This run uses the IHP SG13G2 PDK with a modified .lib file. The gates' delay, capacitance and power values were changed, so the results differ from those of the original IHP SG13G2. The other PDK files (.lef, .gds, wire RC) are unchanged.

`config.mk`:
```
export PLATFORM = ihp-sg13g2
export DESIGN_NAME = ghost_path_planner
export DESIGN_NICKNAME = d
export VERILOG_FILES = /design/src/rtl/ghost_path_planner.sv
export SDC_FILE = /design/constraint.sdc
export NUM_CORES = 1
export LEC_CHECK = 0
export BUFFER_PORTS_ARGS = -buffer_cell sg13g2_buf_2
export CORE_ASPECT_RATIO = 1.5
export CORE_MARGIN = 30
export CORE_UTILIZATION = 55
export DETAILED_ROUTE_END_ITERATION = 7
export GPL_ROUTABILITY_DRIVEN = 0
export HOLD_SLACK_MARGIN = 0.12
export LIB_FILES = /design/modified/sg13g2_stdcell_typ_1p20V_25C.lib
export PLACE_DENSITY = 0.87
export SLEW_MARGIN = 40
export SYNTH_ARGS = -nofsm -noshare
export SYNTH_HDL_FRONTEND = slang
export SYNTH_SLANG_ARGS = --single-unit
```
`constraint.sdc`:
```
create_clock -name CLOCK_50 -period 3.9 [get_ports CLOCK_50]
set_input_delay 0.39 -clock CLOCK_50 [delete_from_list [all_inputs] [get_ports CLOCK_50]]
set_output_delay 0.39 -clock CLOCK_50 [all_outputs]
set_load 0.01 [all_outputs]
```
`src/rtl/ghost_path_planner.sv`:
```
// Per tick, scans the 4 neighbours of each ghost through an RD_LAT map port and commits the best legal step.
// Sweep is 4*NUM_GHOSTS*(RD_LAT+1) cycles + 1 commit; no backpressure, wrdone advances positions in any state.
module ghost_path_planner #(
  parameter int NUM_GHOSTS = 4,
  parameter int X_W        = 6,
  parameter int Y_W        = 5,
  parameter int VAL_W      = 8,
  parameter int GRID_W     = 40,
  parameter int GRID_H     = 30,
  parameter int RD_LAT     = 1,
  parameter int WALL_VAL   = 255,
  parameter int DELAY      = 50000000,
  parameter int START_X    = 16,
  parameter int START_Y    = 13
) (
  input  logic                      CLOCK_50,
  input  logic                      reset,
  input  logic                      enable,
  input  logic [1:0]                mode,
  input  logic                      map_ready,
  input  logic                      wrdone,
  output logic [X_W-1:0]            rd_x,
  output logic [Y_W-1:0]            rd_y,
  input  logic [VAL_W-1:0]          rd_val,
  output logic [NUM_GHOSTS*X_W-1:0] curr_x,
  output logic [NUM_GHOSTS*Y_W-1:0] curr_y,
  output logic [NUM_GHOSTS*X_W-1:0] next_x,
  output logic [NUM_GHOSTS*Y_W-1:0] next_y,
  output logic                      busy,
  output logic                      plan_valid
);

  localparam int GI_W = (NUM_GHOSTS > 1) ? $clog2(NUM_GHOSTS) : 1;
  localparam int PH_W = $clog2(RD_LAT + 1);
  localparam int TC_W = (DELAY > 1) ? $clog2(DELAY) : 1;
  localparam int DW   = ((X_W > Y_W) ? X_W : Y_W) + 2;
  localparam int SC_W = (VAL_W > DW) ? VAL_W : DW;

  localparam logic [X_W-1:0]   X_MAX   = X_W'(GRID_W - 1);
  localparam logic [Y_W-1:0]   Y_MAX   = Y_W'(GRID_H - 1);
  localparam logic [VAL_W-1:0] WALL    = VAL_W'(WALL_VAL);
  localparam logic [PH_W-1:0]  PH_LAST = PH_W'(RD_LAT);
  localparam logic [GI_W-1:0]  G_LAST  = GI_W'(NUM_GHOSTS - 1);
  localparam logic [TC_W-1:0]  TC_LAST = TC_W'(DELAY - 1);

  typedef enum logic [1:0] {IDLE, SCAN, COMMIT, HOLD} state_t;

  state_t state, state_nx;

  logic [X_W-1:0]  cur_x [NUM_GHOSTS];
  logic [Y_W-1:0]  cur_y [NUM_GHOSTS];
  logic [X_W-1:0]  prv_x [NUM_GHOSTS];
  logic [Y_W-1:0]  prv_y [NUM_GHOSTS];
  logic [X_W-1:0]  nxt_x [NUM_GHOSTS];
  logic [Y_W-1:0]  nxt_y [NUM_GHOSTS];
  logic [X_W-1:0]  pln_x [NUM_GHOSTS];
  logic [Y_W-1:0]  pln_y [NUM_GHOSTS];

  logic [GI_W-1:0] gidx;
  logic [1:0]      cand;
  logic [PH_W-1:0] phase;
  logic [TC_W-1:0] tick;
  logic [1:0]      mode_l;
  logic [X_W-1:0]  base_x, pbase_x, best_x, cx, kx, dx, nb_x;
  logic [Y_W-1:0]  base_y, pbase_y, best_y, cy, ky, dy, nb_y;
  logic [SC_W-1:0] best_score, score, nb_score;
  logic [VAL_W-1:0] inv_val;
  logic [1:0]      csel;
  logic            best_vld, rev_ok, offg, cand_ok, is_prev, take, nb_vld, nrev_ok;
  logic            sample, last_cand, last_ghost;

  for (genvar g = 0; g < NUM_GHOSTS; g++) begin : g_pack
    assign curr_x[g*X_W +: X_W] = cur_x[g];
    assign curr_y[g*Y_W +: Y_W] = cur_y[g];
    assign next_x[g*X_W +: X_W] = nxt_x[g];
    assign next_y[g*Y_W +: Y_W] = nxt_y[g];
  end

  assign sample     = (state == SCAN) && (phase == PH_LAST);
  assign last_cand  = sample && (cand == 2'd3);
  assign last_ghost = (gidx == G_LAST);
  assign csel       = 2'(gidx);

  // Candidate cell for the current slot; off-grid slots are flagged rather than wrapped.
  always_comb begin
    cx   = base_x;
    cy   = base_y;
    offg = 1'b0;
    case (cand)
      2'd0:    begin cy = base_y - Y_W'(1); offg = (base_y == '0);    end
      2'd1:    begin cy = base_y + Y_W'(1); offg = (base_y == Y_MAX); end
      2'd2:    begin cx = base_x - X_W'(1); offg = (base_x == '0);    end
      default: begin cx = base_x + X_W'(1); offg = (base_x == X_MAX); end
    endcase
  end

  // All modes reduce to "smallest score wins": frightened inverts the map value.
  always_comb begin
    kx      = csel[0] ? X_MAX : '0;
    ky      = csel[1] ? Y_MAX : '0;
    dx      = (cx >= kx) ? cx - kx : kx - cx;
    dy      = (cy >= ky) ? cy - ky : ky - cy;
    inv_val = ~rd_val;
    case (mode_l)
      2'd1:    score = SC_W'(dx) + SC_W'(dy);
      2'd2:    score = SC_W'(inv_val);
      default: score = SC_W'(rd_val);
    endcase
  end

  // Reverse move is tracked separately and only used when nothing else is legal.
  always_comb begin
    cand_ok  = !offg && (rd_val != WALL);
    is_prev  = (cx == pbase_x) && (cy == pbase_y);
    take     = cand_ok && !is_prev && (!best_vld || (score < best_score));
    nb_vld   = best_vld || (cand_ok && !is_prev);
    nb_score = take ? score : best_score;
    nb_x     = take ? cx : best_x;
    nb_y     = take ? cy : best_y;
    nrev_ok  = rev_ok || (cand_ok && is_prev);
  end

  always_ff @(posedge CLOCK_50) begin
    if (reset) state <= IDLE;
    else       state <= state_nx;
  end

  always_comb begin
    state_nx = state;
    case (state)
      IDLE:    if (enable && map_ready) state_nx = SCAN;
      SCAN:    if (last_cand && last_ghost) state_nx = COMMIT;
      COMMIT:  state_nx = HOLD;
      HOLD:    if (tick == TC_LAST) state_nx = IDLE;
      default: state_nx = IDLE;
    endcase
  end

  always_comb begin
    busy = (state == SCAN) || (state == COMMIT);
    rd_x = '0;
    rd_y = '0;
    if ((state == SCAN) && !offg) begin
      rd_x = cx;
      rd_y = cy;
    end
  end

  always_ff @(posedge CLOCK_50) begin
    if (reset) begin
      for (int g = 0; g < NUM_GHOSTS; g++) begin
        cur_x[g] <= X_W'(START_X + 7 * g);
        cur_y[g] <= Y_W'(START_Y);
        prv_x[g] <= X_W'(START_X + 7 * g);
        prv_y[g] <= Y_W'(START_Y);
        nxt_x[g] <= X_W'(START_X + 7 * g);
        nxt_y[g] <= Y_W'(START_Y);
        pln_x[g] <= X_W'(START_X + 7 * g);
        pln_y[g] <= Y_W'(START_Y);
      end
      gidx       <= '0;
      cand       <= '0;
      phase      <= '0;
      tick       <= '0;
      mode_l     <= '0;
      base_x     <= '0;
      base_y     <= '0;
      pbase_x    <= '0;
      pbase_y    <= '0;
      best_x     <= '0;
      best_y     <= '0;
      best_score <= '0;
      best_vld   <= 1'b0;
      rev_ok     <= 1'b0;
      plan_valid <= 1'b0;
    end else begin
      plan_valid <= 1'b0;
      if (wrdone) begin
        for (int g = 0; g < NUM_GHOSTS; g++) begin
          prv_x[g] <= cur_x[g];
          prv_y[g] <= cur_y[g];
          cur_x[g] <= nxt_x[g];
          cur_y[g] <= nxt_y[g];
        end
      end
      case (state)
        IDLE: begin
          if (enable && map_ready) begin
            mode_l   <= mode;
            gidx     <= '0;
            cand     <= '0;
            phase    <= '0;
            base_x   <= cur_x[0];
            base_y   <= cur_y[0];
            pbase_x  <= prv_x[0];
            pbase_y  <= prv_y[0];
            best_vld <= 1'b0;
            rev_ok   <= 1'b0;
          end
        end
        SCAN: begin
          if (sample) begin
            phase      <= '0;
            cand       <= cand + 2'd1;
            best_vld   <= nb_vld;
            best_score <= nb_score;
            best_x     <= nb_x;
            best_y     <= nb_y;
            rev_ok     <= nrev_ok;
            if (cand == 2'd3) begin
              pln_x[gidx] <= nb_vld ? nb_x : (nrev_ok ? pbase_x : base_x);
              pln_y[gidx] <= nb_vld ? nb_y : (nrev_ok ? pbase_y : base_y);
              best_vld    <= 1'b0;
              rev_ok      <= 1'b0;
              if (!last_ghost) begin
                gidx    <= gidx + GI_W'(1);
                base_x  <= cur_x[gidx + GI_W'(1)];
                base_y  <= cur_y[gidx + GI_W'(1)];
                pbase_x <= prv_x[gidx + GI_W'(1)];
                pbase_y <= prv_y[gidx + GI_W'(1)];
              end
            end
          end else begin
            phase <= phase + PH_W'(1);
          end
        end
        COMMIT: begin
          for (int g = 0; g < NUM_GHOSTS; g++) begin
            nxt_x[g] <= pln_x[g];
            nxt_y[g] <= pln_y[g];
          end
          plan_valid <= 1'b1;
          tick       <= '0;
        end
        default: tick <= tick + TC_W'(1);
      endcase
    end
  end

endmodule

```
`ihp-sg13g2_excerpts/config.mk`:
```
# Excerpt of ihp-sg13g2/config.mk
# The design's config.mk overrides what is set with ?=.
export DONT_USE_CELLS += \
sg13g2_lgcp_1 \
sg13g2_sighold \
sg13g2_slgcp_1 \
sg13g2_dfrbp_2
export CORE_MARGIN ?= 17.5
export PLACE_DENSITY ?= 0.65
export MIN_ROUTING_LAYER    ?= Metal2
export MAX_ROUTING_LAYER    ?= Metal5
```
`ihp-sg13g2_excerpts/tech.lef`:
```
# Excerpt of ihp-sg13g2/lef/sg13g2_tech.lef
LAYER Metal1
  TYPE ROUTING ;
  DIRECTION HORIZONTAL ;
  PITCH 0.42 ;
  WIDTH 0.16 ;
END Metal1
LAYER Metal2
  TYPE ROUTING ;
  DIRECTION VERTICAL ;
  PITCH 0.48 ;
  WIDTH 0.20 ;
END Metal2
LAYER Metal3
  TYPE ROUTING ;
  DIRECTION HORIZONTAL ;
  PITCH 0.42 ;
  WIDTH 0.20 ;
END Metal3
LAYER Metal4
  TYPE ROUTING ;
  DIRECTION VERTICAL ;
  PITCH 0.48 ;
  WIDTH 0.20 ;
END Metal4
LAYER Metal5
  TYPE ROUTING ;
  DIRECTION HORIZONTAL ;
  PITCH 0.42 ;
  WIDTH 0.20 ;
END Metal5
# Excerpt of ihp-sg13g2/lef/sg13g2_stdcell.lef
SITE CoreSite
  CLASS CORE ;
  SIZE 0.48 BY 3.78 ;
END CoreSite
```
`ihp-sg13g2_excerpts/setRC.tcl`:
```
# Excerpt of ihp-sg13g2/setRC.tcl
# kohm/um and pF/um, for estimates until the routed wires are extracted.
set_layer_rc -layer Metal2 -resistance 2.53519E-03 -capacitance 1.69121E-04
set_layer_rc -layer Metal3 -resistance 1.54329E-03 -capacitance 1.82832E-04
set_layer_rc -layer Metal4 -resistance 6.31424E-04 -capacitance 1.66454E-04
set_layer_rc -layer Metal5 -resistance 6.84051E-04 -capacitance 8.57431E-05
set_wire_rc -signal -resistance 2.07259E-03 -capacitance 1.73072E-04
set_wire_rc -clock -resistance 2.48603E-03 -capacitance 1.44812E-04
```
`ihp-sg13g2_excerpts/modified/cells.lib`:
```
/* modified .lib (not the original values) */
/* An excerpt, not the whole library; the values are the modified ones that the flow read. It holds,
   for a selection of cell families, the type with the most total area after synthesis of run 1.
   Some cells of the worst setup path after synthesis of run 1 are included. Delay tables are given
   for some arcs of that path, cut to the rows and columns near its slews and loads. Where several
   tables fit an arc's edges, the slowest sets its delay; tables that set no delay on this path are
   left out. Further tables are examples, with their first few index points only. Everything else is
   left out. */
/* /design/modified/sg13g2_stdcell_typ_1p20V_25C.lib (modified) */
library (sg13g2_stdcell_typ_1p20V_25C) {
  delay_model : table_lookup;
  capacitive_load_unit (1,pf);
  leakage_power_unit : "1pW";
  time_unit : "1ns";
  voltage_unit : "1V";
  input_threshold_pct_fall : 50;
  input_threshold_pct_rise : 50;
  nom_voltage : 1.2;
  output_threshold_pct_fall : 50;
  output_threshold_pct_rise : 50;
  slew_lower_threshold_pct_fall : 20;
  slew_lower_threshold_pct_rise : 20;
  slew_upper_threshold_pct_fall : 80;
  slew_upper_threshold_pct_rise : 80;
  power_lut_template (POWER_7x7ds1) {
    variable_1 : input_transition_time;
    variable_2 : total_output_net_capacitance;
  }
  lu_table_template (TIMING_DELAY_7x7ds1) {
    variable_1 : input_net_transition;
    variable_2 : total_output_net_capacitance;
  }
  power_lut_template (passive_POWER_7x1ds1) {
    variable_1 : input_transition_time;
  }
  cell (sg13g2_a21oi_1) {
    area : 9.072;
    pin (Y) {
      direction : "output";
      function : "!((A1*A2)+B1)";
      max_capacitance : 0.3;
      timing () {
        related_pin : "A2";
        timing_sense : negative_unate;
        timing_type : combinational;
        cell_fall (TIMING_DELAY_7x7ds1) {
          index_1 ("0.0186, 0.0966");
          index_2 ("0.001, 0.0234, 0.039");
          values ( \
            "0.0437264, 0.138243, 0.202253", \
            "0.0725252, 0.175583, 0.240124" \
          );
        }
      }
    }
    pin (A1) {
      direction : "input";
      capacitance : 0.00310434;
    }
    pin (A2) {
      direction : "input";
      capacitance : 0.00314097;
    }
    pin (B1) {
      direction : "input";
      capacitance : 0.00296464;
    }
  }
  cell (sg13g2_a22oi_1) {
    area : 10.8486;
    cell_leakage_power : 184.69;
    pin (Y) {
      direction : "output";
      function : "!((A1*A2)+(B1*B2))";
      max_capacitance : 0.3;
      internal_power () {
        related_pin : "B2";
        rise_power (POWER_7x7ds1) {
          index_1 ("0.0186, 0.0966");
          index_2 ("0.001, 0.0234");
          values ( \
            "0.00222541, 0.00243555", \
            "0.00199767, 0.00224109" \
          );
        }
      }
    }
    pin (A1) {
      direction : "input";
      capacitance : 0.00319672;
    }
    pin (A2) {
      direction : "input";
      capacitance : 0.00318856;
    }
    pin (B1) {
      direction : "input";
      capacitance : 0.00312901;
    }
    pin (B2) {
      direction : "input";
      capacitance : 0.00310585;
    }
  }
  cell (sg13g2_and2_1) {
    area : 9.072;
    cell_leakage_power : 301.366;
    pin (X) {
      direction : "output";
      function : "(A*B)";
      max_capacitance : 0.3;
    }
    pin (A) {
      direction : "input";
      capacitance : 0.00300022;
    }
    pin (B) {
      direction : "input";
      capacitance : 0.00299262;
    }
  }
  cell (sg13g2_and4_2) {
    area : 16.3296;
    pin (X) {
      direction : "output";
      function : "(A*B*C*D)";
      max_capacitance : 0.6;
      timing () {
        related_pin : "C";
        timing_sense : positive_unate;
        timing_type : combinational;
        cell_rise (TIMING_DELAY_7x7ds1) {
          index_1 ("0.0186, 0.0966, 0.174");
          index_2 ("0.001, 0.0468");
          values ( \
            "0.206769, 0.331141", \
            "0.24331, 0.368599", \
            "0.272829, 0.399567" \
          );
        }
      }
    }
    pin (A) {
      direction : "input";
      capacitance : 0.00280093;
    }
    pin (B) {
      direction : "input";
      capacitance : 0.00294124;
    }
    pin (C) {
      direction : "input";
      capacitance : 0.00293866;
    }
    pin (D) {
      direction : "input";
      capacitance : 0.00294658;
    }
  }
  cell (sg13g2_buf_1) {
    area : 7.2576;
    cell_leakage_power : 143.412;
    pin (X) {
      direction : "output";
      function : "A";
      max_capacitance : 0.3;
    }
    pin (A) {
      direction : "input";
      capacitance : 0.00224076;
    }
  }
  cell (sg13g2_buf_8) {
    area : 23.5872;
    pin (X) {
      direction : "output";
      function : "A";
      max_capacitance : 2.4;
      timing () {
        related_pin : "A";
        timing_sense : positive_unate;
        timing_type : combinational;
        cell_rise (TIMING_DELAY_7x7ds1) {
          index_1 ("0.0186, 0.0966, 0.174");
          index_2 ("0.001, 0.1872");
          values ( \
            "0.0469311, 0.108117", \
            "0.0786899, 0.140864", \
            "0.0993518, 0.163175" \
          );
        }
      }
    }
    pin (A) {
      direction : "input";
      capacitance : 0.00848012;
    }
  }
  cell (sg13g2_dfrbpq_1) {
    area : 48.9888;
    cell_leakage_power : 1097.61;
    pin (Q) {
      direction : "output";
      function : "IQ";
      max_capacitance : 0.3;
      timing () {
        related_pin : "CLK";
        timing_sense : non_unate;
        timing_type : rising_edge;
        cell_rise (TIMING_DELAY_7x7ds1) {
          index_1 ("0.0186, 0.0966");
          index_2 ("0.001, 0.0234");
          values ( \
            "0.134428, 0.190538", \
            "0.166739, 0.223344" \
          );
        }
      }
    }
    pin (CLK) {
      direction : "input";
      capacitance : 0.00249271;
      internal_power () {
        rise_power (passive_POWER_7x1ds1) {
          index_1 ("0.0186, 0.0966");
          values ( \
            "0.0121515, 0.0117266" \
          );
        }
      }
    }
    pin (D) {
      direction : "input";
      capacitance : 0.00127766;
    }
    pin (RESET_B) {
      direction : "input";
      capacitance : 0.00457799;
    }
    ff (IQ,IQN) {
      clear : "RESET_B'";
      clocked_on : "CLK";
      next_state : "D";
    }
  }
  cell (sg13g2_inv_1) {
    area : 5.4432;
    cell_leakage_power : 125.376;
    pin (Y) {
      direction : "output";
      function : "!(A)";
      max_capacitance : 0.3;
      timing () {
        related_pin : "A";
        timing_sense : negative_unate;
        timing_type : combinational;
        cell_fall (TIMING_DELAY_7x7ds1) {
          index_1 ("0.3294, 0.6408");
          index_2 ("0.001, 0.0234");
          values ( \
            "0.0524538, 0.166329", \
            "0.0677044, 0.228035" \
          );
        }
      }
    }
    pin (A) {
      direction : "input";
      capacitance : 0.00263805;
    }
  }
  cell (sg13g2_mux2_1) {
    area : 18.144;
    cell_leakage_power : 288.217;
    pin (X) {
      direction : "output";
      function : "(!S*A0)+(S*A1)";
      max_capacitance : 0.3;
      timing () {
        related_pin : "S";
        timing_sense : negative_unate;
        timing_type : combinational;
        when : "(A0 * !A1)";
        cell_fall (TIMING_DELAY_7x7ds1) {
          index_1 ("0.0186, 0.0966");
          index_2 ("0.001, 0.0234");
          values ( \
            "0.187119, 0.276323", \
            "0.232189, 0.321296" \
          );
        }
      }
    }
    pin (A0) {
      direction : "input";
      capacitance : 0.00269713;
    }
    pin (A1) {
      direction : "input";
      capacitance : 0.00279807;
    }
    pin (S) {
      direction : "input";
      capacitance : 0.0048988;
    }
  }
  cell (sg13g2_nand2_1) {
    area : 7.2576;
    cell_leakage_power : 174.678;
    pin (Y) {
      direction : "output";
      function : "!(A*B)";
      max_capacitance : 0.3;
      timing () {
        related_pin : "A";
        timing_sense : negative_unate;
        timing_type : combinational;
        cell_fall (TIMING_DELAY_7x7ds1) {
          index_1 ("0.0186, 0.0966");
          index_2 ("0.001, 0.0234");
          values ( \
            "0.0244209, 0.100555", \
            "0.0428743, 0.134135" \
          );
        }
      }
      internal_power () {
        related_pin : "B";
        rise_power (POWER_7x7ds1) {
          index_1 ("0.0186, 0.0966, 0.174");
          index_2 ("0.001, 0.0234, 0.039");
          values ( \
            "0.00120843, 0.00129983, 0.00128454", \
            "0.00111393, 0.0012155, 0.00121872", \
            "0.001186, 0.0011773, 0.00120029" \
          );
        }
      }
    }
    pin (A) {
      direction : "input";
      capacitance : 0.0026262;
    }
    pin (B) {
      direction : "input";
      capacitance : 0.00271009;
    }
  }
  cell (sg13g2_nor2_1) {
    area : 7.2576;
    cell_leakage_power : 119.41;
    pin (Y) {
      direction : "output";
      function : "!(A+B)";
      max_capacitance : 0.3;
      timing () {
        related_pin : "B";
        timing_sense : negative_unate;
        timing_type : combinational;
        cell_rise (TIMING_DELAY_7x7ds1) {
          index_1 ("0.0186, 0.0966");
          index_2 ("0.001, 0.0234, 0.039");
          values ( \
            "0.0311905, 0.147738, 0.22702", \
            "0.0513201, 0.178805, 0.258175" \
          );
        }
      }
    }
    pin (A) {
      direction : "input";
      capacitance : 0.00367922;
    }
    pin (B) {
      direction : "input";
      capacitance : 0.00353206;
    }
  }
  cell (sg13g2_o21ai_1) {
    area : 9.072;
    cell_leakage_power : 178.562;
    pin (Y) {
      direction : "output";
      function : "!((A1+A2)*B1)";
      max_capacitance : 0.3;
      timing () {
        related_pin : "A1";
        timing_sense : negative_unate;
        timing_type : combinational;
        cell_fall (TIMING_DELAY_7x7ds1) {
          index_1 ("0.0186, 0.0966");
          index_2 ("0.001, 0.0234");
          values ( \
            "0.0454158, 0.138556", \
            "0.071748, 0.173024" \
          );
        }
      }
    }
    pin (A1) {
      direction : "input";
      capacitance : 0.00330412;
    }
    pin (A2) {
      direction : "input";
      capacitance : 0.00327379;
    }
    pin (B1) {
      direction : "input";
      capacitance : 0.00314544;
    }
  }
  cell (sg13g2_or3_1) {
    area : 12.7008;
    cell_leakage_power : 158.5;
    pin (X) {
      direction : "output";
      function : "(A+B+C)";
      max_capacitance : 0.3;
      timing () {
        related_pin : "B";
        timing_sense : positive_unate;
        timing_type : combinational;
        cell_rise (TIMING_DELAY_7x7ds1) {
          index_1 ("0.0186, 0.0966");
          index_2 ("0.001, 0.0234, 0.039");
          values ( \
            "0.0613208, 0.127366, 0.170442", \
            "0.0998366, 0.166499, 0.209604" \
          );
        }
      }
    }
    pin (A) {
      direction : "input";
      capacitance : 0.00303525;
    }
    pin (B) {
      direction : "input";
      capacitance : 0.00295733;
    }
    pin (C) {
      direction : "input";
      capacitance : 0.0028116;
    }
  }
  cell (sg13g2_tiehi) {
    area : 7.2576;
    cell_leakage_power : 89.4218;
    pin (L_HI) {
      direction : "output";
      function : "1";
    }
  }
  cell (sg13g2_xnor2_1) {
    area : 14.5152;
    cell_leakage_power : 264.883;
    pin (Y) {
      direction : "output";
      function : "!(A^B)";
      max_capacitance : 0.3;
      timing () {
        related_pin : "B";
        timing_sense : non_unate;
        timing_type : combinational;
        cell_rise (TIMING_DELAY_7x7ds1) {
          index_1 ("0.0966, 0.174, 0.3294");
          index_2 ("0.0234, 0.039");
          values ( \
            "0.265954, 0.377039", \
            "0.308111, 0.420388", \
            "0.381913, 0.504553" \
          );
        }
      }
    }
    pin (A) {
      direction : "input";
      capacitance : 0.00663371;
    }
    pin (B) {
      direction : "input";
      capacitance : 0.00600421;
    }
  }
}
```
# results with the modified .lib
* Cells and area after synthesis of run 1, for the excerpt's cell types
** Cells by type
- dfrbpq_1 :: count 255, area of all instances 12492.1 um2
- nand2_1 :: count 189, area of all instances 1371.7 um2
- a22oi_1 :: count 104, area of all instances 1128.3 um2
- o21ai_1 :: count 124, area of all instances 1124.9 um2
- a21oi_1 :: count 119, area of all instances 1079.6 um2
- nor2_1 :: count 149, area of all instances 1081.4 um2
- mux2_1 :: count 57, area of all instances 1034.2 um2
- buf_1 :: count 124, area of all instances 899.9 um2
- inv_1 :: count 95, area of all instances 517.1 um2
- xnor2_1 :: count 30, area of all instances 435.5 um2
- and2_1 :: count 32, area of all instances 290.3 um2
- or3_1 :: count 6, area of all instances 76.2 um2
- buf_8 :: count 2, area of all instances 47.2 um2
- and4_2 :: count 1, area of all instances 16.3 um2
- tiehi :: count 1, area of all instances 7.3 um2
- other types (21) :: count 372, area of all instances 3866.5 um2
- all cells :: count 1660, area of all instances 25468.4 um2

* Worst setup path after synthesis of run 1, arc by arc
Ideal clock, no wire load.
** Start of the path
- Kind :: reg2reg
- Launch clock arrival :: 0.0000 ns
** Arc by arc
- dfrbpq_1 :: arc CLK -> Q, edges rise -> rise, input slew 0.0000 ns, fanout 1, load capacitance 0.0086 pF, arc delay 0.1458 ns
- buf_8 :: arc A -> X, edges rise -> rise, input slew 0.0399 ns, fanout 9, load capacitance 0.0350 pF, arc delay 0.0668 ns
- and4_2 :: arc C -> X, edges rise -> rise, input slew 0.0266 ns, fanout 4, load capacitance 0.0117 pF, arc delay 0.2396 ns
- o21ai_1 :: arc A1 -> Y, edges rise -> fall, input slew 0.0745 ns, fanout 4, load capacitance 0.0146 pF, arc delay 0.1245 ns
- xnor2_1 :: arc B -> Y, edges fall -> rise, input slew 0.1058 ns, fanout 7, load capacitance 0.0305 pF, arc delay 0.3214 ns
- inv_1 :: arc A -> Y, edges rise -> fall, input slew 0.3524 ns, fanout 2, load capacitance 0.0097 pF, arc delay 0.0990 ns
- xnor2_1 :: arc A -> Y, edges fall -> fall, input slew 0.0752 ns, fanout 2, load capacitance 0.0056 pF, arc delay 0.1440 ns
- a221oi_1 :: arc A2 -> Y, edges fall -> rise, input slew 0.0710 ns, fanout 1, load capacitance 0.0026 pF, arc delay 0.1536 ns
- buf_2 :: arc A -> X, edges rise -> rise, input slew 0.1203 ns, fanout 5, load capacitance 0.0156 pF, arc delay 0.1040 ns
- or3_1 :: arc B -> X, edges rise -> rise, input slew 0.0395 ns, fanout 1, load capacitance 0.0028 pF, arc delay 0.0770 ns
- mux2_2 :: arc A1 -> X, edges rise -> rise, input slew 0.0267 ns, fanout 3, load capacitance 0.0089 pF, arc delay 0.1384 ns
- nand2_1 :: arc A -> Y, edges rise -> fall, input slew 0.0545 ns, fanout 3, load capacitance 0.0093 pF, arc delay 0.0636 ns
- a221oi_1 :: arc A2 -> Y, edges fall -> rise, input slew 0.0606 ns, fanout 1, load capacitance 0.0070 pF, arc delay 0.1882 ns
- nor3_2 :: arc B -> Y, edges rise -> fall, input slew 0.1574 ns, fanout 1, load capacitance 0.0062 pF, arc delay 0.0659 ns
- a21oi_2 :: arc A2 -> Y, edges fall -> rise, input slew 0.0417 ns, fanout 3, load capacitance 0.0101 pF, arc delay 0.0862 ns
- a21oi_1 :: arc A2 -> Y, edges rise -> fall, input slew 0.0726 ns, fanout 1, load capacitance 0.0034 pF, arc delay 0.0746 ns
- nor2_1 :: arc B -> Y, edges fall -> rise, input slew 0.0634 ns, fanout 1, load capacitance 0.0026 pF, arc delay 0.0517 ns
- buf_2 :: arc A -> X, edges rise -> rise, input slew 0.0436 ns, fanout 10, load capacitance 0.0471 pF, arc delay 0.1168 ns
- buf_2 :: arc A -> X, edges rise -> rise, input slew 0.0881 ns, fanout 10, load capacitance 0.0494 pF, arc delay 0.1380 ns
- mux2_1 :: arc S -> X, edges rise -> fall, input slew 0.0922 ns, fanout 1, load capacitance 0.0013 pF, arc delay 0.2308 ns
** At the end point
- Arrival time :: 2.6298 ns
- Required time :: 3.7918 ns
- Setup slack :: 1.1620 ns

# results with the modified .lib
==> results.toml, run 1 <==
[cts]
htreeDepth = 3
path_clk_slew_ns = 0.02
clock_path_buffers = 3
clockRootBuffer = "buf_8"
insertion_delay_ns = 0.24
cts_num_sinks = 255
cts_tree = "built"
cts_resized = 0
numCtsBuffers = 41

[worst_setup_path]
worst_setup_path_end_kind = "register"
cp_top_family = "compound AO/OA/AOI/OAI gates"
worstPathMaxFanout = 8
r2r_cells = 18
timing.rr.end = "pln_x[0][1]$_SDFFCE_PN0P_"
startpoint_type = "register"
path_class = "reg -> reg"
cp_common_cell = "a221oi_1"
r2r-start = "cand[0]$_SDFFE_PP0P_"
cp_data_arrival_time_ns = 3.77
slowest_delay_ns = 0.42
critPathSlowestCell = "xnor2_1"
path_cells = "buf_1, buf_1, and4_1, o21ai_1, xnor2_1, a21oi_1, a221oi_1, o21ai_1, and3_1, a221oi_1, nand3_1, a221oi_1, nor3_2, a21oi_2, buf_1, a21oi_1, a221oi_1, o21ai_1"
r2r_slack_ns = 0.24
path_buf_inv = 3
required_ns = 4.01

[layout]
drive_gt1_frac = 0.0782
nets = 2112
nFillCells = 2229
syn2layout_area_growth_pct = 18.3
antenna_cells = 0
finalNonFillerCells = 2096
final_cell_area_mm2 = 0.0301
final_cell_mix = "255 x dfrbpq_1, 255 x tiehi, 189 x nand2_1, 158 x buf_1, 149 x nor2_1"

[hold_path]
hold_start = "pln_y[1][1]$_SDFFCE_PN0P_"
min_delay_path_depth = 2
hold_path_class = "reg -> reg"
min_to = "pln_y[1][1]$_SDFFCE_PN0P_"

[drt]
viasPerCell = 6.42
vias = 13400
drt_iter0_drc = 1348
wire_per_inst_um = 28.3
wirelength_um = 59300
drtAntennaViolNets = 0
firstDrtPassIters = 5
drc_errors = 0

[timing]
rsz0062_at_grt = "no"
timing.fmax_mhz = 273
tns_ns = 0
fanout_violations = 0
finalCritPeriodShare = 0.940
finalClockSkew_ns = 0.0118
setup_viol = 0
maxSlewHeadroom = 0.798
final_max_slew_viol_count = 0
final.setup.worst_slack_ns = 0.236
tightest_slew_ns = 0.506
period_minus_slack_ns = 3.66
finalHoldViolCount = 0

[global_routing]
antenna_found_initial = 0
grt_pass1_vias = 12700
gr-total-overflow = 0
grt_max_degree = 9
grt_pass1_wl_um = 89500
grtUsageTotal = 0.101

[place]
portBuffers = 115
dp_slack_ns = 0.312
place_area_mm2 = 0.0284
place_inst = 2046
dpl.hpwl_um = 46600

[power_and_ir_drop]
clkPwrFrac = 0.297
power.switching_uw = 1100
p_leak_uw = 1.84
p_comb_frac = 0.077
p_seq_frac = 0.626
p_per_area_mw_per_mm2 = 205
p_int_uw = 5080
p_sw_frac = 0.178
vdd_drop_max_mv = 2.81

[synthesis]
synthFlopType = "dfrbpq_1"
ys_seq_area_frac = 0.490
post-synth-top-area-fraction = 0.490
yosys_warnings = 1
netlist_instances = 1660
synth_seq_cells = 255
ys_types = 36
ys_top_cells_by_area = "dfrbpq_1 49%, nand2_1 5.4%, a22oi_1 4.4%"
avgSynthCellArea_um2 = 15.3
yosys.area.top_type = "dfrbpq_1"
syn_area_mm2 = 0.0255

[status]
outcome = "finished, final reports clean"

[floorplanning]
die_h_um = 324
die_w_um = 236
rows = 69
start_util = 0.557
dieArea_mm2 = 0.0763
io_pins = 116
tapCellCount = 0
coreArea_mm2 = 0.0457

[job]
cap_violations = 0
per-stage QoR:
stage               hold WS, ns  power (uW)   util
floorplan                 0.225        4200      -
global placement          0.239        4330  0.622
detailed placement        0.246        4350  0.622
CTS                       0.251        6180  0.658
global route              0.259        6330  0.660
finish                    0.248        6190  0.660
timing repair:
action / in CTS / in global routing
setup buffers: 0 / 8
hold buffers: 0 / 0
setup endpoints to repair: 0 / 28
synth_stat cells, types with 2 or more instances:
master      n
nor3_1     22
o21ai_1   124
a21o_1     23
nand3b_1    9
and4_1      5
buf_2       4
buf_1     124
nand4_1    14
nand2_1   189
inv_1      95
buf_8       2
dfrbpq_1  255
xor2_1     14
or4_1       3
a22oi_1   104
a221oi_1   18
buf_4       5
nor2_1    149
and3_1     15
nor4_1      7
or2_1       7
and2_1     32
nand2b_1  106
mux2_1     57
xnor2_1    30
nor2b_1    30
or3_1       6
a21oi_1   119
nand3_1    85
layout make-up:
type,instances,area [um2],share of cell area
timing repair buffer,275,2210,0.0733
inverter,95,517,0.0172
sequential,255,12500,0.415
clock buffer,41,1660,0.0552
clock inverter,1,5.44,0.000181
tie,255,1850,0.0614
multi-input combinational,1174,11400,0.378
kinds of logic (layout without fill, tap and decap cells):
group / after synthesis / after routing / synth area share
simple gates: 683 / 683 / 0.228
compound gates: 389 / 389 / 0.153
flops: 255 / 255 / 0.490
buf+inv: 230 / 412 / 0.0618
mux: 58 / 58 / 0.0414
xor+xnor: 44 / 44 / 0.0251
other cells: 1 / 255 / 0.000285
metal layers:
layer | wire length (um) | track usage
Metal5 | 20 | 0
Metal4 | 6140 | 0.0117
Metal3 | 23300 | 0.137
Metal2 | 29900 | 0.271
state kept, by name (all words and copies together) (netlist names), 5 cells and up:
| name | count |
|---|---|
| base_y | 5 |
| tick | 26 |
| best_score | 8 |
| pln_y | 20 |
| nxt_x | 24 |
| prv_y | 20 |
| pbase_x | 6 |
| pln_x | 24 |
| cur_y | 20 |
| prv_x | 24 |
| best_y | 5 |
| best_x | 6 |
| pbase_y | 5 |
| base_x | 6 |
| nxt_y | 20 |
| cur_x | 24 |
worst register-to-register path, stage delays in order, from the launching register on:
cell and delay, ns:
dfrbpq_1 0.19, buf_1 0.16, buf_1 0.17, and4_1 0.28
o21ai_1 0.11, xnor2_1 0.42, a21oi_1 0.16, a221oi_1 0.25
o21ai_1 0.14, and3_1 0.15, a221oi_1 0.13, nand3_1 0.14
a221oi_1 0.15, nor3_2 0.07, a21oi_2 0.15, buf_1 0.17
a21oi_1 0.16, a221oi_1 0.39, o21ai_1 0.16
worst max-delay path by stage:
stage / startpoint / endpoint / cells after the start
floorplan: base_x[2]$_SDFFE_PP0P_ / best_x[3]$_SDFFE_PP0P_ / 19
global placement: base_x[0]$_SDFFE_PP0P_ / best_score[3]$_SDFFE_PP0P_ / 17
detailed placement: base_x[0]$_SDFFE_PP0P_ / best_score[7]$_SDFFE_PP0P_ / 17
CTS: base_x[0]$_SDFFE_PP0P_ / pln_x[0][1]$_SDFFCE_PN0P_ / 17
global route: cand[0]$_SDFFE_PP0P_ / pln_x[0][1]$_SDFFCE_PN0P_ / 18
finish: cand[0]$_SDFFE_PP0P_ / pln_x[0][1]$_SDFFCE_PN0P_ / 18
power groups by stage:
stage	Clock (uW)	Sequential, uW	Combinational (uW)
after CTS	1850	3870	459
after global placement	0	3890	440
final	1840	3870	477
after detailed placement	0	3890	454
after floorplan	0	3870	324
after global routing	1930	3870	525
No activity file was read; power rests on OpenSTA's default activity.
==> run 2: changes to the inputs <==
- CTS_BUF_LIST: unset -> sg13g2_buf_8
# results with the modified .lib
==> run 2 against run 1 <==
  * Hold slack better by 0.0036 ns
  * First-iteration DRC count is 0.45% lower
  * Wire length is 1.1% lower
  * Worst setup slack better by 0.042 ns
  * Total power is 9.4% lower
  * Clock power is 32% lower
  * Combinational power hardly changed
  * Via count is 1.1% lower
  * Global-route usage is 0.16 points lower
  * Maximum frequency is 1.2% higher
  * Final area is 2.3% lower
  * Critical endpoint is now pln_y[0][4]$_SDFFCE_PN0P_
  * Largest cell class unchanged
  * Largest power group unchanged
==> results.toml, run 2 (synthesis gave the netlist of run 1 again) <==
[global_routing]
grtUsageTotal = 0.0995
grt_max_degree = 9
grt_pass1_wl_um = 88100
gr-total-overflow = 0
grt_pass1_vias = 12600
antenna_found_initial = 0

[timing]
final_max_slew_viol_count = 0
finalClockSkew_ns = 0.0134
timing.fmax_mhz = 276
finalHoldViolCount = 0
finalCritPeriodShare = 0.929
rsz0062_at_grt = "no"
maxSlewHeadroom = 0.793
tightest_slew_ns = 0.519
setup_viol = 0
period_minus_slack_ns = 3.62
tns_ns = 0
fanout_violations = 0

[power_and_ir_drop]
vdd_drop_max_mv = 2.78
power.total_uw = 5600
p_per_area_mw_per_mm2 = 190
p_leak_uw = 1.87

[worst_setup_path]
worst_setup_path_end_kind = "register"
critPathSlowestCell = "xnor2_1"
cp_top_family = "compound AO/OA/AOI/OAI gates"
cp_common_cell = "a221oi_1"
startpoint_type = "register"
cp_data_arrival_time_ns = 3.74
worstPathMaxFanout = 8
path_class = "reg -> reg"
path_cells = "buf_1, buf_1, and4_1, o21ai_1, xnor2_1, a21oi_1, a221oi_1, o21ai_1, and3_1, a221oi_1, nand3_1, a221oi_1, nor3_2, a21oi_2, buf_1, nor2_1, a221oi_1, mux2_1"
slowest_delay_ns = 0.43
path_buf_inv = 3
required_ns = 4.02

[cts]
numCtsBuffers = 41
clockRootBuffer = "buf_8"
path_clk_slew_ns = 0.03
cts_tree = "built"
insertion_delay_ns = 0.23
clock_path_buffers = 3
cts_num_sinks = 255
htreeDepth = 3

[layout]
final_cell_mix = "255 x dfrbpq_1, 255 x tiehi, 189 x nand2_1, 158 x buf_1, 149 x nor2_1"
drive_gt1_frac = 0.0782
finalNonFillerCells = 2096
nets = 2112
largest_register_ff_count = 26
final_util = 0.644
syn2layout_area_growth_pct = 15.6
antenna_cells = 0
regMostFlops = "tick"

[floorplanning]
rows = 69
dieArea_mm2 = 0.0763
io_pins = 116
coreArea_mm2 = 0.0457
die_w_um = 236
start_util = 0.557
die_h_um = 324
tapCellCount = 0

[drt]
drtAntennaViolNets = 0
vias = 13300
drt_iter0_drc = 1342
routed-wl-metal4_um = 5600
wl_metal2_um = 30000
viasPerCell = 6.35
firstDrtPassIters = 5
wire_per_inst_um = 28.0
drc_errors = 0
wl_metal3_um = 23000
wirelength_um = 58700

[status]
outcome = "finished, final reports clean"

[place]
portBuffers = 115
dpl.hpwl_um = 46600
place_inst = 2046

[hold_path]
hold_path_class = "reg -> reg"

[job]
cap_violations = 0
run 2: changes by cell type in the layout (fill, tap and decap cells not counted):
cell and delta:
buf_16 -32, buf_8 +32
run 2: path summary, 6_finish.rpt:
| check | startpoint | to | slack (ns) | depth (start not counted) |
|---|---|---|---|---|
| setup / recovery | cand[0]$_SDFFE_PP0P_ | pln_y[0][4]$_SDFFCE_PN0P_ | 0.28 | 18 |
| hold / removal | pln_y[1][1]$_SDFFCE_PN0P_ | pln_y[1][1]$_SDFFCE_PN0P_ | 0.25 | 2 |
| setup reg to reg | cand[0]$_SDFFE_PP0P_ | pln_y[0][4]$_SDFFCE_PN0P_ | 0.28 | 18 |
| hold reg to reg | pln_y[1][1]$_SDFFCE_PN0P_ | pln_y[1][1]$_SDFFCE_PN0P_ | 0.25 | 2 |
run 2: final cells by class:
| class | count | area (um2) |
|---|---|---|
| clock inverter | 1 | 5.44 |
| sequential | 255 | 12500 |
| inverter | 95 | 517 |
| fill | 2300 | 16300 |
| tie | 255 | 1850 |
| multi-input combinational | 1174 | 11400 |
| clock buffer | 41 | 967 |
| timing repair buffer | 275 | 2210 |
run 2: layer usage:
layer | track usage | vias up | part of all wire
Metal1 | - | 6466 | -
Metal2 | 0.267 | 6095 | 0.51
Metal3 | 0.136 | 738 | 0.39
Metal4 | 0.0107 | 6 | 0.095
Metal5 | 0 | - | 0.00049
run 2: worst register-to-register path, stage by stage, from the launching register on:
cell,delay [ns]
dfrbpq_1,0.19
buf_1,0.17
buf_1,0.17
and4_1,0.28
o21ai_1,0.11
xnor2_1,0.43
a21oi_1,0.16
a221oi_1,0.25
o21ai_1,0.14
and3_1,0.14
a221oi_1,0.13
nand3_1,0.14
a221oi_1,0.14
nor3_2,0.07
a21oi_2,0.14
buf_1,0.17
nor2_1,0.08
a221oi_1,0.34
mux2_1,0.25
run 2: per-stage QoR:
stage | worst slack [ns] | cell area [um2] | hold WS [ns]
floorplan | 1.16 | 27300 | 0.225
global route | 0.0689 | 29400 | 0.262
detailed placement | 0.312 | 28400 | 0.246
CTS | 0.308 | 29400 | 0.252
global placement | 0.455 | 28400 | 0.239
finish | 0.278 | 29400 | 0.251
run 2: where the power goes:
group | total (uW) | internal [uW] | switching, uW
combinational | 476 | 131 | 344
sequential | 3860 | 3830 | 35.6
clock | 1260 | 638 | 625
total | 5600 | 4600 | 1000
run 2: timing repair:
action                                  CTS  global route
endpoints found under the setup margin    0            25
resized for setup                         0             0
setup buffers                             0             8
hold buffers                              0             0
==> run 3: changes to the inputs <==
- SETUP_SLACK_MARGIN: unset -> 0.4
- clock period: 3.9 -> 3.6 ns (I/O delays scaled with it)
# results with the modified .lib
==> run 3 against run 2 <==
  * Wire length down 1.5%
  * Core utilization up 0.72 points
  * Sequential share of layout area down 0.46 points
  * Non-clock buffer count up 31
  * Worst setup slack better by 0.21 ns
  * Clock power up 8%
  * Global-route usage down 0.13 points
  * Sequential power up 8.3%
  * Critical endpoint is now pln_y[2][1]$_SDFFCE_PN0P_
  * Largest cell class unchanged
  * Largest power group unchanged
==> results.toml, run 3 (synthesis gave the netlist of run 1 again) <==
[floorplanning]
rows = 69
die_w_um = 236
die_h_um = 324
coreArea_mm2 = 0.0457
start_util = 0.557
tapCellCount = 0
dieArea_mm2 = 0.0763
io_pins = 116

[cts]
path_clk_slew_ns = 0.03
clock_path_buffers = 3
htreeDepth = 3
insertion_delay_ns = 0.23
cts_tree = "built"
clockRootBuffer = "buf_8"
cts_num_sinks = 255
numCtsBuffers = 41
hold_buffers = 0

[timing]
maxSlewHeadroom = 0.740
tightest_slew_ns = 0.651
final.setup.worst_slack_ns = 0.493
fanout_violations = 0
tns_ns = 0
finalClockSkew_ns = 0.00839
finalCritPeriodShare = 0.863
rsz0062_at_grt = "yes"
finalHoldViolCount = 0
setup_viol = 0
period_minus_slack_ns = 3.11
final_max_slew_viol_count = 0
timing.fmax_mhz = 322
hold_slack_ns = 0.254

[drt]
firstDrtPassIters = 5
vias = 13400
viasPerCell = 6.29
drtAntennaViolNets = 0
routed-wl-metal4_um = 4970
wl_metal2_um = 30100
wl_metal3_um = 22700
wire_per_inst_um = 27.2
drt_iter0_drc = 1160
drc_errors = 0
wirelength_um = 57800

[layout]
final_cell_mix = "255 x tiehi, 254 x dfrbpq_1, 189 x nand2_1, 172 x buf_1, 148 x nor2_1"
final_util = 0.651
final_common_cell = "tiehi"
nets = 2143
regMostFlops = "tick"
syn2layout_area_growth_pct = 16.9
finalNonFillerCells = 2127
largest_register_ff_count = 26
drive_gt1_frac = 0.0898
antenna_cells = 0
nFillCells = 2278

[place]
place_inst = 2055
portBuffers = 115
dpl.hpwl_um = 45600
dp_slack_ns = 0.391

[global_routing]
antenna_found_initial = 0
grt_pass1_wl_um = 87500
grt_pass1_vias = 12500
grtUsageTotal = 0.0982
grt_max_degree = 9
gr-total-overflow = 0

[worst_setup_path]
worstSetupStartpoint = "cand[0]$_SDFFE_PP0P_"
r2r_slack_ns = 0.49
required_ns = 3.72
cp_data_arrival_time_ns = 3.22
worst_setup_path_end_kind = "register"
endpoint = "pln_y[2][1]$_SDFFCE_PN0P_"
worstPathMaxFanout = 8
r2r-start = "cand[0]$_SDFFE_PP0P_"
r2r_cells = 18
startpoint_type = "register"
timing.rr.end = "pln_y[2][1]$_SDFFCE_PN0P_"
path_class = "reg -> reg"

[hold_path]
hold_path_class = "reg -> reg"

[status]
outcome = "finished, final reports clean"

[power_and_ir_drop]
p_per_area_mw_per_mm2 = 205
p_leak_uw = 1.84
vdd_drop_max_mv = 3.05

[job]
cap_violations = 0
## run 3: changes by cell type in the layout (fill, tap and decap cells not counted), moves of 2 or more
cell,before,now
a21oi_1,119,117
a21oi_2,1,3
buf_1,158,172
buf_2,117,131
buf_4,0,2
nor4_1,7,5
nor4_2,1,3
## run 3: how the worst min path moves through the flow
| stage | from | endpoint | cells past startpoint |
|---|---|---|---|
| after CTS | pln_x[3][1]$_DFFE_PP_ | pln_x[3][1]$_DFFE_PP_ | 2 |
| after global placement | pln_x[3][3]$_DFFE_PP_ | pln_x[3][3]$_DFFE_PP_ | 2 |
| final | pln_x[0][1]$_SDFFCE_PN0P_ | pln_x[0][1]$_SDFFCE_PN0P_ | 2 |
| after global routing | mode[1] | mode_l[1]$_SDFFE_PP0P_ | 3 |
| after floorplan | pln_x[3][1]$_DFFE_PP_ | pln_x[3][1]$_DFFE_PP_ | 2 |
| after detailed placement | pln_x[0][0]$_SDFFCE_PN0P_ | pln_x[0][0]$_SDFFCE_PN0P_ | 2 |
## run 3: metal layers
metal / part of all wire / vias to the layer above / GRT usage
Metal4: 0.086 / 7 / 0.00592
Metal5: 0.00048 / - / 0
Metal2: 0.52 / 6151 / 0.269
Metal1: - / 6522 / -
Metal3: 0.39 / 693 / 0.134
## run 3: what timing repair did
item | 4_1_cts | 5_1_grt
setup buffers | 0 | 30
resized for setup | 2 | 19
endpoints found under the setup margin | 14 | 63
pin swaps | 0 | 22
## run 3: final cells by class
| class | count | area [um2] | area share |
|---|---|---|---|
| multi-input cells | 1174 | 11400 | 0.385 |
| tie cells | 255 | 1850 | 0.0622 |
| repair buffers | 306 | 2490 | 0.0836 |
| clock inverters | 1 | 5.44 | 0.000183 |
| clock buffers | 41 | 967 | 0.0325 |
| inverters | 95 | 517 | 0.0174 |
| flip-flops and latches | 255 | 12500 | 0.420 |
## run 3: worst max-delay path, stage by stage, from the launching register on
cell,delay [ns]
dfrbpq_1,0.17
buf_1,0.14
nor4_2,0.22
mux2_1,0.24
a22oi_1,0.12
buf_1,0.09
nand3b_1,0.11
and2_1,0.16
nand2_1,0.06
mux2_1,0.25
nor4_2,0.20
o21ai_1,0.13
a221oi_1,0.18
nor3_2,0.07
a21oi_2,0.15
buf_1,0.16
mux2_2,0.34
nand2b_1,0.10
o21ai_1,0.08
## run 3: report_power, final
group | internal [uW] | switching (uW)
clock | 691 | 668
combinational | 166 | 397
sequential | 4150 | 37.6
## run 3: metrics by stage
step,power [uW],cell area (um2)
floorplan,4550,27300
global placement,4710,28500
detailed placement,4730,28500
CTS,6060,29500
global route,6270,29800
finish,6110,29800
